==> config.mk <==
export PLATFORM = ihp-sg13g2
export DESIGN_NAME = bank_access_arbiter
export DESIGN_NICKNAME = d
export VERILOG_FILES = /design/src/rtl/bank_access_arbiter.sv
export SDC_FILE = /design/constraint.sdc
export NUM_CORES = 1
export LEC_CHECK = 0
export ABC_AREA = 1
export BUFFER_PORTS_ARGS = -buffer_cell sg13g2_buf_2
export CORE_UTILIZATION = 49
export CTS_BUF_LIST = sg13g2_buf_2 sg13g2_buf_4 sg13g2_buf_8
export DETAILED_ROUTE_END_ITERATION = 10
export PLACE_DENSITY = 0.95
export SLEW_MARGIN = 40
export SYNTH_ARGS = -nofsm -noshare
export SYNTH_HDL_FRONTEND = slang
export SYNTH_SLANG_ARGS = --single-unit
export TNS_END_PERCENT = 100
==> constraint.sdc <==
create_clock -name clk -period 3.1 [get_ports clk]
set_input_delay 0.465 -clock clk [delete_from_list [all_inputs] [get_ports clk]]
set_output_delay 0.465 -clock clk [all_outputs]
set_load 0.05 [all_outputs]
==> src/rtl/bank_access_arbiter.sv <==
// bank_access_arbiter: round-robin arbiter sharing a banked memory between NREQ requesters, with tagged read return.
// Define BANK_ARB_PERF_EN to enable the saturating per-requester grant counters on grant_cnt.
module bank_access_arbiter #(
  parameter int NREQ   = 4,
  parameter int NBANK  = 10,
  parameter int AW     = 12,
  parameter int DW     = 32,
  parameter int RD_LAT = 1
) (
  input  logic                 clk,
  input  logic                 rst,
  input  logic [NREQ-1:0]      req_valid,
  output logic [NREQ-1:0]      req_ready,
  input  logic [NREQ-1:0]      req_we,
  input  logic [NREQ*4-1:0]    req_bank,
  input  logic [NREQ*AW-1:0]   req_addr,
  input  logic [NREQ*DW-1:0]   req_wdata,
  output logic                 rsp_valid,
  output logic [2:0]           rsp_id,
  output logic [DW-1:0]        rsp_data,
  output logic                 err,
  output logic [NBANK-1:0]     mem_csel,
  output logic                 mem_we,
  output logic [AW-1:0]        mem_w_addr,
  output logic [DW-1:0]        mem_w_data,
  output logic [AW-1:0]        mem_r_addr,
  input  logic [DW-1:0]        mem_r_data,
  output logic [NREQ*16-1:0]   grant_cnt
);
  logic [2:0] rr_ptr, win;
  logic found, acc, bad, we;
  logic [3:0] bank;
  logic [AW-1:0] addr;
  logic [DW-1:0] wdata;
  logic [RD_LAT-1:0] tok_v, tok_bad;
  logic [RD_LAT-1:0][2:0] tok_id;
  always_comb begin
    win = '0;
    found = 1'b0;
    for (int i = 0; i < NREQ; i++) begin
      if (!found && req_valid[(int'(rr_ptr) + i) % NREQ]) begin
        found = 1'b1;
        win = 3'((int'(rr_ptr) + i) % NREQ);
      end
    end
  end
  // no grants while reset is held, so every output reads zero during reset
  assign acc = found & rst;
  assign req_ready = acc ? (NREQ'(1) << win) : '0;
  assign we = req_we[win];
  assign bank = req_bank[win*4 +: 4];
  assign addr = req_addr[win*AW +: AW];
  assign wdata = req_wdata[win*DW +: DW];
  assign bad = int'(bank) >= NBANK;
  always_ff @(posedge clk or negedge rst) begin
    if (!rst) begin
      rr_ptr <= '0;
      mem_csel <= '0;
      mem_we <= 1'b0;
      mem_w_addr <= '0;
      mem_w_data <= '0;
      mem_r_addr <= '0;
      err <= 1'b0;
      tok_v <= '0;
      tok_bad <= '0;
      tok_id <= '0;
      rsp_valid <= 1'b0;
      rsp_id <= '0;
      rsp_data <= '0;
    end else begin
      if (acc) rr_ptr <= 3'((int'(win) + 1) % NREQ);
      mem_csel <= (acc && !bad) ? (NBANK'(1) << bank) : '0;
      mem_we <= acc & we;
      mem_w_addr <= (acc && we) ? addr : '0;
      mem_w_data <= (acc && we) ? wdata : '0;
      mem_r_addr <= (acc && !we) ? addr : '0;
      err <= acc & bad;
      // read token travels alongside the bank's read latency
      tok_v[0] <= acc & ~we;
      tok_bad[0] <= bad;
      tok_id[0] <= win;
      for (int i = 1; i < RD_LAT; i++) begin
        tok_v[i] <= tok_v[i-1];
        tok_bad[i] <= tok_bad[i-1];
        tok_id[i] <= tok_id[i-1];
      end
      rsp_valid <= tok_v[RD_LAT-1];
      rsp_id <= tok_v[RD_LAT-1] ? tok_id[RD_LAT-1] : '0;
      rsp_data <= (tok_v[RD_LAT-1] && !tok_bad[RD_LAT-1]) ? mem_r_data : '0;
    end
  end
`ifdef BANK_ARB_PERF_EN
  always_ff @(posedge clk or negedge rst) begin
    if (!rst) grant_cnt <= '0;
    else
      for (int i = 0; i < NREQ; i++)
        if (req_ready[i] && grant_cnt[i*16 +: 16] != 16'hFFFF) grant_cnt[i*16 +: 16] <= grant_cnt[i*16 +: 16] + 16'd1;
  end
`else
  assign grant_cnt = '0;
`endif
endmodule

# Word-level counts from Yosys, hierarchy flattened
# Index checks and enable logic that the tools add are counted.
[totals]
regBits = 111
in_bits = 234
out_inout_bits = 172
word_cells = 81
[classes]
addsub = 4
n_mul = 1
magnitude_cmp = 6
n_shift = 5
muxes = 28
n_bitwise = 8
n_reduce_logical = 16
[ops]
columns = ["cell", "n"]
rows = [
  ["indexed part select 128 x 9 -> 32 bit", 1],
  ["two-way mux 32 bit", 2],
  ["indexed part select 48 x 8 -> 12 bit", 1],
  ["two-way mux 12 bit", 2],
  ["indexed part select 16 x 6 -> 4 bit", 1],
  ["< comparator 3 x 4 -> 1 bit, second input constant", 3],
  ["two-way mux 1 bit", 12],
  ["two-way mux 3 bit", 4],
  ["binary-select mux 1 bit (select 2 bit)", 5],
  ["two-way mux 10 bit", 1],
  ["<< shifter 1 x 4 -> 10 bit, first input constant", 1],
  ["logical AND 1 bit", 7],
  ["logical NOT 1 bit", 6],
  ["OR reduction 2 bit", 3],
  ["multiplier 3 x 2 -> 5 bit, second input constant", 1],
  ["adder 2 x 1 -> 2 bit, second input constant", 2],
  ["adder 2 bit, second input constant", 2],
  ["bitwise AND 1 bit", 4],
  ["greater-or-equal comparator 4 bit, second input constant", 1],
  ["two-way mux 4 bit", 1],
  ["<< shifter 1 x 3 -> 4 bit, first input constant", 1],
  ["bitwise AND 1 bit, first input constant", 3],
  ["< comparator 2 x 3 -> 1 bit, second input constant", 1],
  ["< comparator 3 bit, second input constant", 1],
  ["2 further kinds", 2],
]

# Depth between registers and ports, before layout
# Gate-level depths: netlist (run 1).
[depth]
depth_word = 19
ltp_mapped = 18
mapped_depth_nobuf = 16

# Worst setup path after synthesis (run 1)
# OpenSTA, ideal clock, no wires.
[synth_path]
path_type = "input -> output"
startpoint = "in req_valid[3]"
endpoint = "out req_ready[1]"
t_arrival_ns = 1.596
slack_ns = 1.039
cell_stages = 10
n_path_buf = 1
path_cell_list = "nand2_1 -> nand2_1 -> nand2_1 -> nand2_1 -> nor2_2 -> nand2_1 -> nand2_1 -> nand2_2 -> buf_4 -> nor3_1"
[synth_between]
elab_chain_cells = 14
elab_cells_between_ends = 28
classes_between = "shift (1); mux (20); bitwise (1); reduce/logical (6)"
[synth_lines]
columns = ["item", "line_no", "source"]
rows = [
  ["start: declaration", "12", "input logic [NREQ-1:0] req_valid,"],
  ["binary-select mux 1 bit (select 2 bit)", "41", "if (!found && req_valid[(int'(rr_ptr) + i) % NREQ]) begin"],
  ["two-way mux 1 bit (not written as such)", "41", ""],
  ["two-way mux 1 bit", "41", ""],
  ["logical NOT 1 bit", "41", ""],
  ["logical AND 1 bit", "41", ""],
  ["two-way mux 1 bit", "41", ""],
  ["logical NOT 1 bit", "41", ""],
  ["logical AND 1 bit", "41", ""],
  ["two-way mux 1 bit", "41", ""],
  ["logical NOT 1 bit", "41", ""],
  ["logical AND 1 bit", "41", ""],
  ["two-way mux 3 bit or two-way mux 1 bit (tied branches)", "41", ""],
  ["<< shifter 1 x 3 -> 4 bit or bitwise AND 1 bit (tied branches)", "49, 48", ""],
  ["two-way mux 4 bit (*)", "49", "assign req_ready = acc ? (NREQ'(1) << win) : '0;"],
  ["end: declaration", "13", "output logic [NREQ-1:0] req_ready,"],
]
# Every way passes the cells marked *; elsewhere a longest branch is shown, timed or not. The select of a mux whose other input is x is not followed.

# Worst setup path after layout (run 1)
[layout_path]
startpoint = "reg rr_ptr[0]"
endpoint = "reg mem_w_data[25]"
[layout_between]
elab_chain_cells = 16
elab_cells_between_ends = 40
classes_between = "add/sub (3); shift (1); mux (22); bitwise (4); reduce/logical (10)"
[layout_lines]
columns = ["item", "line_no", "source"]
rows = [
  ["start: declaration", "30", "logic [2:0] rr_ptr, win;"],
  ["start signal: assignment", "71", "if (acc) rr_ptr <= 3'((int'(win) + 1) % NREQ);"],
  ["adder 2 x 1 -> 2 bit or binary-select mux 1 bit (select 2 bit) (tied branches)", "41, 43", ""],
  ["binary-select mux 1 bit (select 2 bit) or two-way mux 1 bit (tied branches)", "41", ""],
  ["two-way mux 1 bit (not written as such)", "41", ""],
  ["two-way mux 1 bit (not written as such) or logical NOT 1 bit (tied branches)", "41", ""],
  ["logical AND 1 bit", "41", ""],
  ["two-way mux 1 bit", "41", ""],
  ["logical NOT 1 bit", "41", ""],
  ["logical AND 1 bit", "41", ""],
  ["two-way mux 1 bit", "41", ""],
  ["logical NOT 1 bit", "41", ""],
  ["logical AND 1 bit", "41", ""],
  ["two-way mux 3 bit (*)", "41", ""],
  ["named net win[1]", "30", ""],
  ["branches (longest 3 deep; another with indexed part select 128 x 9 -> 32 bit)", "n/a", ""],
  ["two-way mux 32 bit (*)", "75", "mem_w_data <= (acc && we) ? wdata : '0;"],
  ["end signal: assignment", "75", ""],
  ["end: declaration", "25", "output logic [DW-1:0] mem_w_data,"],
]
# Mark *: on every way through the listed nets, which the timed path passes. The select of a mux whose other input is x is not followed.
# A chain may end at the register's enable or synchronous reset.

==> run metrics, run 1 <==
P_leak 0.518 uW; first-pass GRT wire length 44.5 mm; Top Ports 406; CP max-delay cell dfrbpq_1; unrepaired setup endpoints after global routing no; Tapcells 0; Area Overhead vs Synth 34.0%; period utilization 78.5%; end of the worst hold path rsp_valid; FP Rows 37; Root Buffer buf_8; highest net fanout along the worst path 8; clock latency on the worst-skew pair 230 ps; initial antenna violation count 0; Hold Crit Start tok_v; Max-cap violations 0; CTS Hold Bufs 0; Crit Path Class register to register; cell area after synthesis 10000 um2; final wirelength 31.8 mm; gr usage total 12.8%; Synth cell types 27; core area 19900 um2; area fraction of the dominant cell type after synthesis 53.3%; Max Fclk 0.411 GHz; Synth Register Bits 109; drt drc 0; P per Cell Area 556 nW/um2; warnings from Yosys 1; setup slack, reg-to-reg 670 ps; H-tree depth 4; Final min period 2430 ps; Avg Synthesized Cell Area 16.3 um2; first-pass iteration count of the detailed router 5; max-fanout violation count 1; die area 31700 um2; clk slew on worst S/H paths 30 ps; cell count after synthesis 615; RR Startpoint rr_ptr[0]; grt total ovfl 0; post-CTS setup buffer count 0; VDD IR max 16.3 mV; Area after DPL 13000 um2; top cell type by total area after synthesis dfrbpq_1; slew margin rel. 88.3%; Critical Path End Type register; TritonCTS buffer count 17; Max clock buf depth 2; violated checks fanout limit; Starting Density 50.3%; critical path's most frequent cell buf_1; sequential area share after synthesis 53.3%; setup tns final 0 ps; CTS tree built; Port Buffers 340; worst path arrival time 2540 ps; wl on Metal2 15.9 mm; FF/Latch Area 5340 um2; final instance area 13400 um2; Metal4 routed WL 1.95 mm; Hold/Removal Path Class register to register; GPL Wtd Cong 0.600; Clock Sink Count 109; final net count 1237; ANT cells 0; vias per cell 5.54; Final Hold Fails 0; CP required 3210 ps; largest net degree at the start of global routing 17; setup violators final 0; status complete, but fails checks; DR iter-0 viols 486; Post-DP HPWL 26.6 mm; WL/cell 31.7 um; Metal3 routed WL 13.9 mm; Worst R2R Path Depth 16; Routed Antenna Nets 0; Chip Width 178 um; fill cell count 898; hold path depth 0; Post-CTS Resized 0; vias in the first global route 5602; crit start category register; FF-to-FF End mem_w_data[25]; Slew @ Worst Pin 295 ps; via count 5559; fin. max-slew vios 0; synth top area cells dfrbpq_1, nand2_1, a22oi_1, nor2b_1, buf_1; crit-path cells buf_1 -> nor2_1 -> nor2_1 -> nor2_1 -> o21ai_1 -> nand2_2 -> inv_1 -> nand2_2 -> nor2_2 -> buf_2 -> buf_1 -> buf_1 -> buf_1 -> nand2_1 -> nand4_1 -> nor2b_2; critical path's largest stage delay 270 ps; skew final 2.15 ps; footprint of the multi-input gates 3500 um2; Die H 178 um; share of layout cells above drive strength 1 41.9%
## per-stage QoR
| step | worst slack (ps) | hold slack [ps] | cells | util (%) | total power [uW] |
|---|---|---|---|---|---|
| floorplan | 1040 | 212 | 679 | - | 5940 |
| global placement | 741 | 223 | 984 | 65.3 | 6540 |
| detailed placement | 636 | 231 | 984 | 65.3 | 6680 |
| CTS | 673 | 239 | 1004 | 67.3 | 7440 |
| global route | 475 | 254 | 1004 | 67.3 | 7870 |
| finish | 665 | 242 | 1004 | 67.3 | 7470 |
## sequential cells by signal (all words and copies together), names as in the netlist, 2 cells and up
register	count
rsp_id	2
rsp_data	32
mem_w_addr	12
rr_ptr	2
mem_csel	10
mem_w_data	32
mem_r_addr	12
tok_id	2
## area by class of cell
type / count / share of cell area [%]
tie cells: 65 / 3.51
inverters: 26 / 1.23
repair buffers: 402 / 26.3
flip-flops and latches: 109 / 39.8
clock buffers: 17 / 2.99
multi-input cells: 382 / 26.1
clock inverters: 3 / 0.122
## power by group
| group | internal [uW] | switching, uW |
|---|---|---|
| clock | 403 | 330 |
| combinational | 1740 | 2510 |
| sequential | 2420 | 68.6 |
## synth_stat cells (all sizes together)
cell and n:
a21oi 2, nand3 10, nand4 19, nor2 29, nand2 154, tielo 1, a22oi 54, nor3 8
o21ai 3, nand2b 2, nor2b 99, xnor2 1, inv 26, dfrbpq 109, xor2 1, buf 97
## worst max-delay path by stage
| stage | from | to | slack (ps) |
|---|---|---|---|
| after floorplan | req_valid[3] | req_ready[1] | 1040 |
| final | rr_ptr[0] | mem_w_data[25] | 670 |
| after detailed placement | req_valid[3] | mem_w_data[22] | 640 |
| after CTS | rr_ptr[0] | mem_w_data[25] | 670 |
| after global routing | rr_ptr[0] | mem_r_addr[7] | 480 |
| after global placement | req_valid[3] | mem_w_data[28] | 740 |
## per-layer routing
metal	global-route usage (%)	part of all wire (%)
Metal2	31.7	50
Metal5	0	0.32
Metal4	1.36	6.1
Metal3	19.7	44
## worst max-delay path: cells and delay by family (launching register included)
kind / cells / cell delay, ps
AND/OR/NAND/NOR: 9 / 930
AO/OA/AOI/OAI: 1 / 120
flip-flops: 1 / 270
buffers and inverters: 6 / 980
## cells by family after synthesis
group	Yosys count	synth area share [%]
simple gates	321	28.3
buf+inv	123	11.7
flops	109	53.3
compound gates	59	6.35
xor+xnor	2	0.290
other cells	1	0.0724
## cells in the final DEF (no fill, tap or decap), drive strengths merged
cell and instances:
buf 419, tielo 65, nor2 29, nand2 154, a22oi 54, o21ai 3, xnor2 1, xor2 1
nand2b 2, nor2b 99, nand3 10, dfrbpq 109, nand4 19, a21oi 2, nor3 8, inv 29
Note: power is estimated with default switching activity, not from simulation.
==> inputs of run 2 (changes only) <==
CORE_UTILIZATION = 41   (was 49)
PLACE_DENSITY = 0.88   (was 0.95)
clock period = 2.11 ns   (was 3.1 ns; I/O delays follow)
==> run 2 against run 1 <==
The flow still finishes with violations (fanout limit); first-iteration DRC count decreased by 19%; via count shrank 5.3%; utilization is 9.9 points lower; sequential power is 47% higher; non-clock buffer count increased by 4; combinational power up 49%; wire length decreased by 6.5%; critical path depth is 4 lower; die area is 16% higher; sequential cell count stayed put; hold slack worse by 4.8 ps.
==> run metrics, run 2 (synthesis gave the netlist of run 1 again) <==
violated checks fanout limit; Slew @ Worst Pin 234 ps; slew margin rel. 90.7%; Clk network pwr share 9.8%; Max-cap violations 0; share of layout cells above drive strength 1 42.9%; skew final 9.32 ps; Max clock buf depth 2; Die H 191 um; CP required 1790 ps; CTS Hold Bufs 0; gr usage total 10.2%; commonest non-fill, non-tap cell in the layout buf_2; P per Cell Area 816 nW/um2; largest net degree at the start of global routing 17; clock latency on the worst-skew pair 230 ps; highest net fanout along the worst path 8; internal power 6880 uW; final wirelength 29.7 mm; via count 5264; VDD IR max 6.00 mV; Comb pwr share 57.2%; period utilization 92.7%; switching fraction of total power 37.7%; Tapcells 0; placed cell count 988; GPL Wtd Cong 0.606; first-pass GRT wire length 41.8 mm; final net count 1241; post-CTS setup buffer count 0; max-fanout violation count 1; die area 36600 um2; Root Buffer buf_8; first-pass iteration count of the detailed router 4; Final Non-Filler Cells 1008; setup violators final 0; CTS tree built; Routed Antenna Nets 0; CP Buf/Inv Count 3; ANT cells 0; FP Rows 40; Post-DP HPWL 25.7 mm; H-tree depth 4; critical path's largest stage delay 220 ps; drt drc 0; clk slew on worst S/H paths 30 ps; most frequent cells in the layout buf_2, nand2_1, dfrbpq_1; crit start category register; crit-path cells buf_2 -> nand2_1 -> nand2_2 -> nand2_2 -> nand2_1 -> nor2_2 -> nand2_1 -> nand2_1 -> nand2_2 -> buf_1 -> nor3_1 -> buf_2; Reg power frac 33.0%; Clock Sink Count 109; P_leak 0.723 uW; initial antenna violation count 0; Critical Path End Type output port; Area Overhead vs Synth 35.2%; fill cell count 1264; fin. max-slew vios 0; setup tns final 0 ps; vias per cell 5.22; CP max-delay cell dfrbpq_2; Chip Width 191 um; CP top delay family simple AND/OR/NAND/NOR gates; Crit Path Class register to output port; unrepaired setup endpoints after global routing no; Max Fclk 0.511 GHz; critical path's most frequent cell nand2_1; DR iter-0 viols 395; Port Buffers 340; Final min period 1960 ps; status complete, but fails checks; Top Ports 406; Starting Density 42.5%; Final Hold Fails 0; grt total ovfl 0; worst path arrival time 1640 ps; Hold/Removal Path Class register to register; WL/cell 29.5 um; NetSw 4170 uW; vias in the first global route 5298; TritonCTS buffer count 17; top flop regs mem_w_data (32), rsp_data (32); core area 23600 um2; Post-CTS Resized 0
## run 2: stage by stage
step	total power, uW	utilization (%)	hold slack, ps	instance area [um2]	worst slack (ps)
6_report	11100	57.5	237	13600	154
2_1_floorplan	8720	-	212	10500	346
3_3_place_gp	9870	55.6	221	13100	234
4_1_cts	11100	57.4	224	13500	57.5
3_5_place_dp	9970	55.6	221	13100	152
5_1_grt	11700	57.5	208	13600	20.0
## run 2: final cells by class
| class | instances | area (um2) | area share [%] |
|---|---|---|---|
| multi-input combinational | 382 | 3500 | 25.8 |
| tie | 65 | 472 | 3.48 |
| sequential | 109 | 5340 | 39.4 |
| inverter | 26 | 165 | 1.22 |
| timing repair buffer | 406 | 3660 | 27.0 |
| clock buffer | 17 | 401 | 2.96 |
| clock inverter | 3 | 16.3 | 0.120 |
## run 2: path summary, 6_finish.rpt
| check | start | end | slack (ps) | cells after the start |
|---|---|---|---|---|
| min in group asynchronous | rst | rsp_id[1] | 500 | 2 |
| min reg2reg | tok_v | rsp_valid | 240 | 0 |
| max in group asynchronous | rst | rsp_data[20] | 840 | 5 |
| min | tok_v | rsp_valid | 240 | 0 |
| max reg2reg | rr_ptr[0] | mem_w_addr[6] | 220 | 15 |
| max | rr_ptr[0] | req_ready[1] | 150 | 12 |
## run 2: power by group through the flow
| stage | Clock (uW) | Sequential [uW] | Combinational [uW] |
|---|---|---|---|
| after detailed placement | 0 | 3670 | 6290 |
| after global placement | 0 | 3660 | 6200 |
| final | 1090 | 3650 | 6320 |
| after global routing | 1180 | 3670 | 6830 |
| after floorplan | 0 | 4300 | 4420 |
| after CTS | 1110 | 3650 | 6300 |
## run 2: per-layer routing
| layer | GRT usage, % | wire length [um] |
|---|---|---|
| Metal4 | 0.0851 | 832 |
| Metal3 | 16.3 | 13200 |
| Metal5 | 0 | 0 |
| Metal2 | 25.6 | 15700 |
==> inputs of run 3 (changes only) <==
ABC_AREA = 0   (was 1)
CORE_UTILIZATION = 40   (was 41)
==> run 3 against run 2 <==
The flow still finishes with violations (fanout limit); setup slack improved by 94 ps; non-clock buffer count decreased by 10; first-iteration DRC count decreased by 36%; total power decreased by 34%; largest cell class unchanged; largest power group is now sequential cells.
==> run metrics, run 3 <==
top flop regs mem_w_data (32), rsp_data (32); DR iter-0 viols 251; Chip Width 189 um; synth cell count leaders dfrbpq_1, buf_1, nor2b_1; synth top area cells dfrbpq_1, mux4_1, nor2b_1, buf_1, and2_1; ANT cells 0; Layout Utilization 56.5%; highest net fanout along the worst path 7; Tapcells 0; Slew @ Worst Pin 440 ps; FF-to-FF End mem_w_addr[5]; Post-DP HPWL 23.6 mm; TritonCTS buffer count 17; Die H 189 um; hold slack 233 ps; Crit Path Class register to output port; grt total ovfl 0; sequential area share after synthesis 56.5%; H-tree depth 4; violated checks fanout limit; CP Buf/Inv Count 3; clk slew on worst S/H paths 30 ps; setup tns final 0 ps; P_leak 0.735 uW; Port Buffers 340; setup slack, reg-to-reg 360 ps; initial antenna violation count 0; unrepaired setup endpoints after global routing no; GPL Wtd Cong 0.664; final wirelength 26.8 mm; setup violators final 0; crit path launch rr_ptr[1]; period utilization 88.3%; Synth cell types 26; CP max-delay cell a221oi_1; Post-CTS Resized 0; CP Depth 7; crit-path cells nand2b_1 -> o21ai_1 -> a221oi_1 -> buf_2 -> buf_8 -> and2_1 -> buf_2; gr usage total 9.68%; Worst R2R Path Depth 7; fill cell count 1163; slew margin rel. 82.4%; CTS tree built; CP Capture Point req_ready[3]; cell area after synthesis 9450 um2; area fraction of the dominant cell type after synthesis 56.5%; Area Overhead vs Synth 38.4%; drt drc 0; FP Rows 40; die area 35600 um2; crit start category register; via count 4031; Top Ports 406; WL/cell 33.8 um; commonest non-fill, non-tap cell in the layout buf_2; most frequent cells in the layout buf_2, dfrbpq_1, tielo; final net count 1026; first-pass iteration count of the detailed router 4; Synth Register Bits 109; CP top delay family buffers and inverters; Final min period 1860 ps; status complete, but fails checks; vias in the first global route 4369; post-CTS setup buffer count 0; Starting Density 40.8%; largest net degree at the start of global routing 17; Final Hold Fails 0; warnings from Yosys 1; critical path's largest stage delay 380 ps; Main synth FF type dfrbpq_1; Max-cap violations 0; P per Cell Area 562 nW/um2; clock latency on the worst-skew pair 230 ps; vias per cell 5.08; cell count after synthesis 405; Routed Antenna Nets 0; CTS Hold Bufs 0; top-count cell post-synth dfrbpq_1; Place WS 192 ps; top cell type by total area after synthesis dfrbpq_1; RR Startpoint rr_ptr[0]; Hold/Removal Path Class register to register; worst path arrival time 1550 ps; max-fanout violation count 1; Max clock buf depth 2; share of layout cells above drive strength 1 47.0%; final setup margin 248 ps; CP required 1790 ps; Max Fclk 0.537 GHz; core area 23200 um2; fin. max-slew vios 0; Avg Synthesized Cell Area 23.3 um2; critical path's most frequent cell buf_2; skew final 2.67 ps; Clock Sink Count 109; Critical Path End Type output port; Root Buffer buf_8; VDD IR max 3.58 mV; first-pass GRT wire length 37.2 mm
[run 3: cell count changes after synthesis, sizes merged, moves of 4 or more]
cell   previous run  this run
mux4              0        47
a22oi            54         3
inv              26        12
nand3            10         0
mux2              0         7
buf              97        92
and2              0        36
nor2b            99        60
nor3              8        12
nand4            19         0
nor2             29         6
nand2           154         2
[run 3: metal layers]
| metal | wire length (um) | vias to the layer above | share of wire [%] | global-route usage, % |
|---|---|---|---|---|
| Metal5 | 0 | - | 0 | 0 |
| Metal1 | - | 2174 | - | - |
| Metal4 | 502 | 0 | 1.9 | 0.239 |
| Metal3 | 12900 | 78 | 48 | 16.4 |
| Metal2 | 13400 | 1779 | 50 | 22.8 |
[run 3: cell families after synthesis]
family / synth area share, %
and+or+nand+nor: 11.9
AOI/OAI and AO/OA: 1.42
DFF: 56.5
buffers and inverters: 9.64
muxes: 20.3
other: 0.0768
xor gates and xnor gates: 0.154
[run 3: worst min-delay path by stage]
stage / slack [ps] / to / startpoint / depth (start not counted)
after floorplan: 210 / rsp_valid / tok_v / 0
after global placement: 220 / rsp_valid / tok_v / 0
after detailed placement: 220 / rsp_valid / tok_v / 0
after CTS: 220 / rsp_data[14] / mem_r_data[14] / 2
after global routing: 210 / rsp_data[14] / mem_r_data[14] / 2
final: 230 / rsp_valid / tok_v / 0
[run 3: layout make-up]
cell class	instances	area [um2]	area share, %
clock inverters	3	16.3	0.125
inverters	12	65.3	0.499
multi-input cells	191	3200	24.4
tie cells	65	472	3.60
clock buffers	17	401	3.06
repair buffers	396	3600	27.5
flip-flops and latches	109	5340	40.8
[run 3: metrics by stage]
stage	instance area, um2	total power (uW)	instances
2_1_floorplan	9920	5640	469
3_3_place_gp	12700	6280	773
3_5_place_dp	12700	6330	773
4_1_cts	13100	7400	793
5_1_grt	13100	7610	793
6_report	13100	7350	793
[run 3: power by group]
group	switching (uW)	total, uW	internal, uW
clock network	471	1060	592
logic	1520	2830	1310
registers	83.4	3460	3380
total	2070	7350	5280
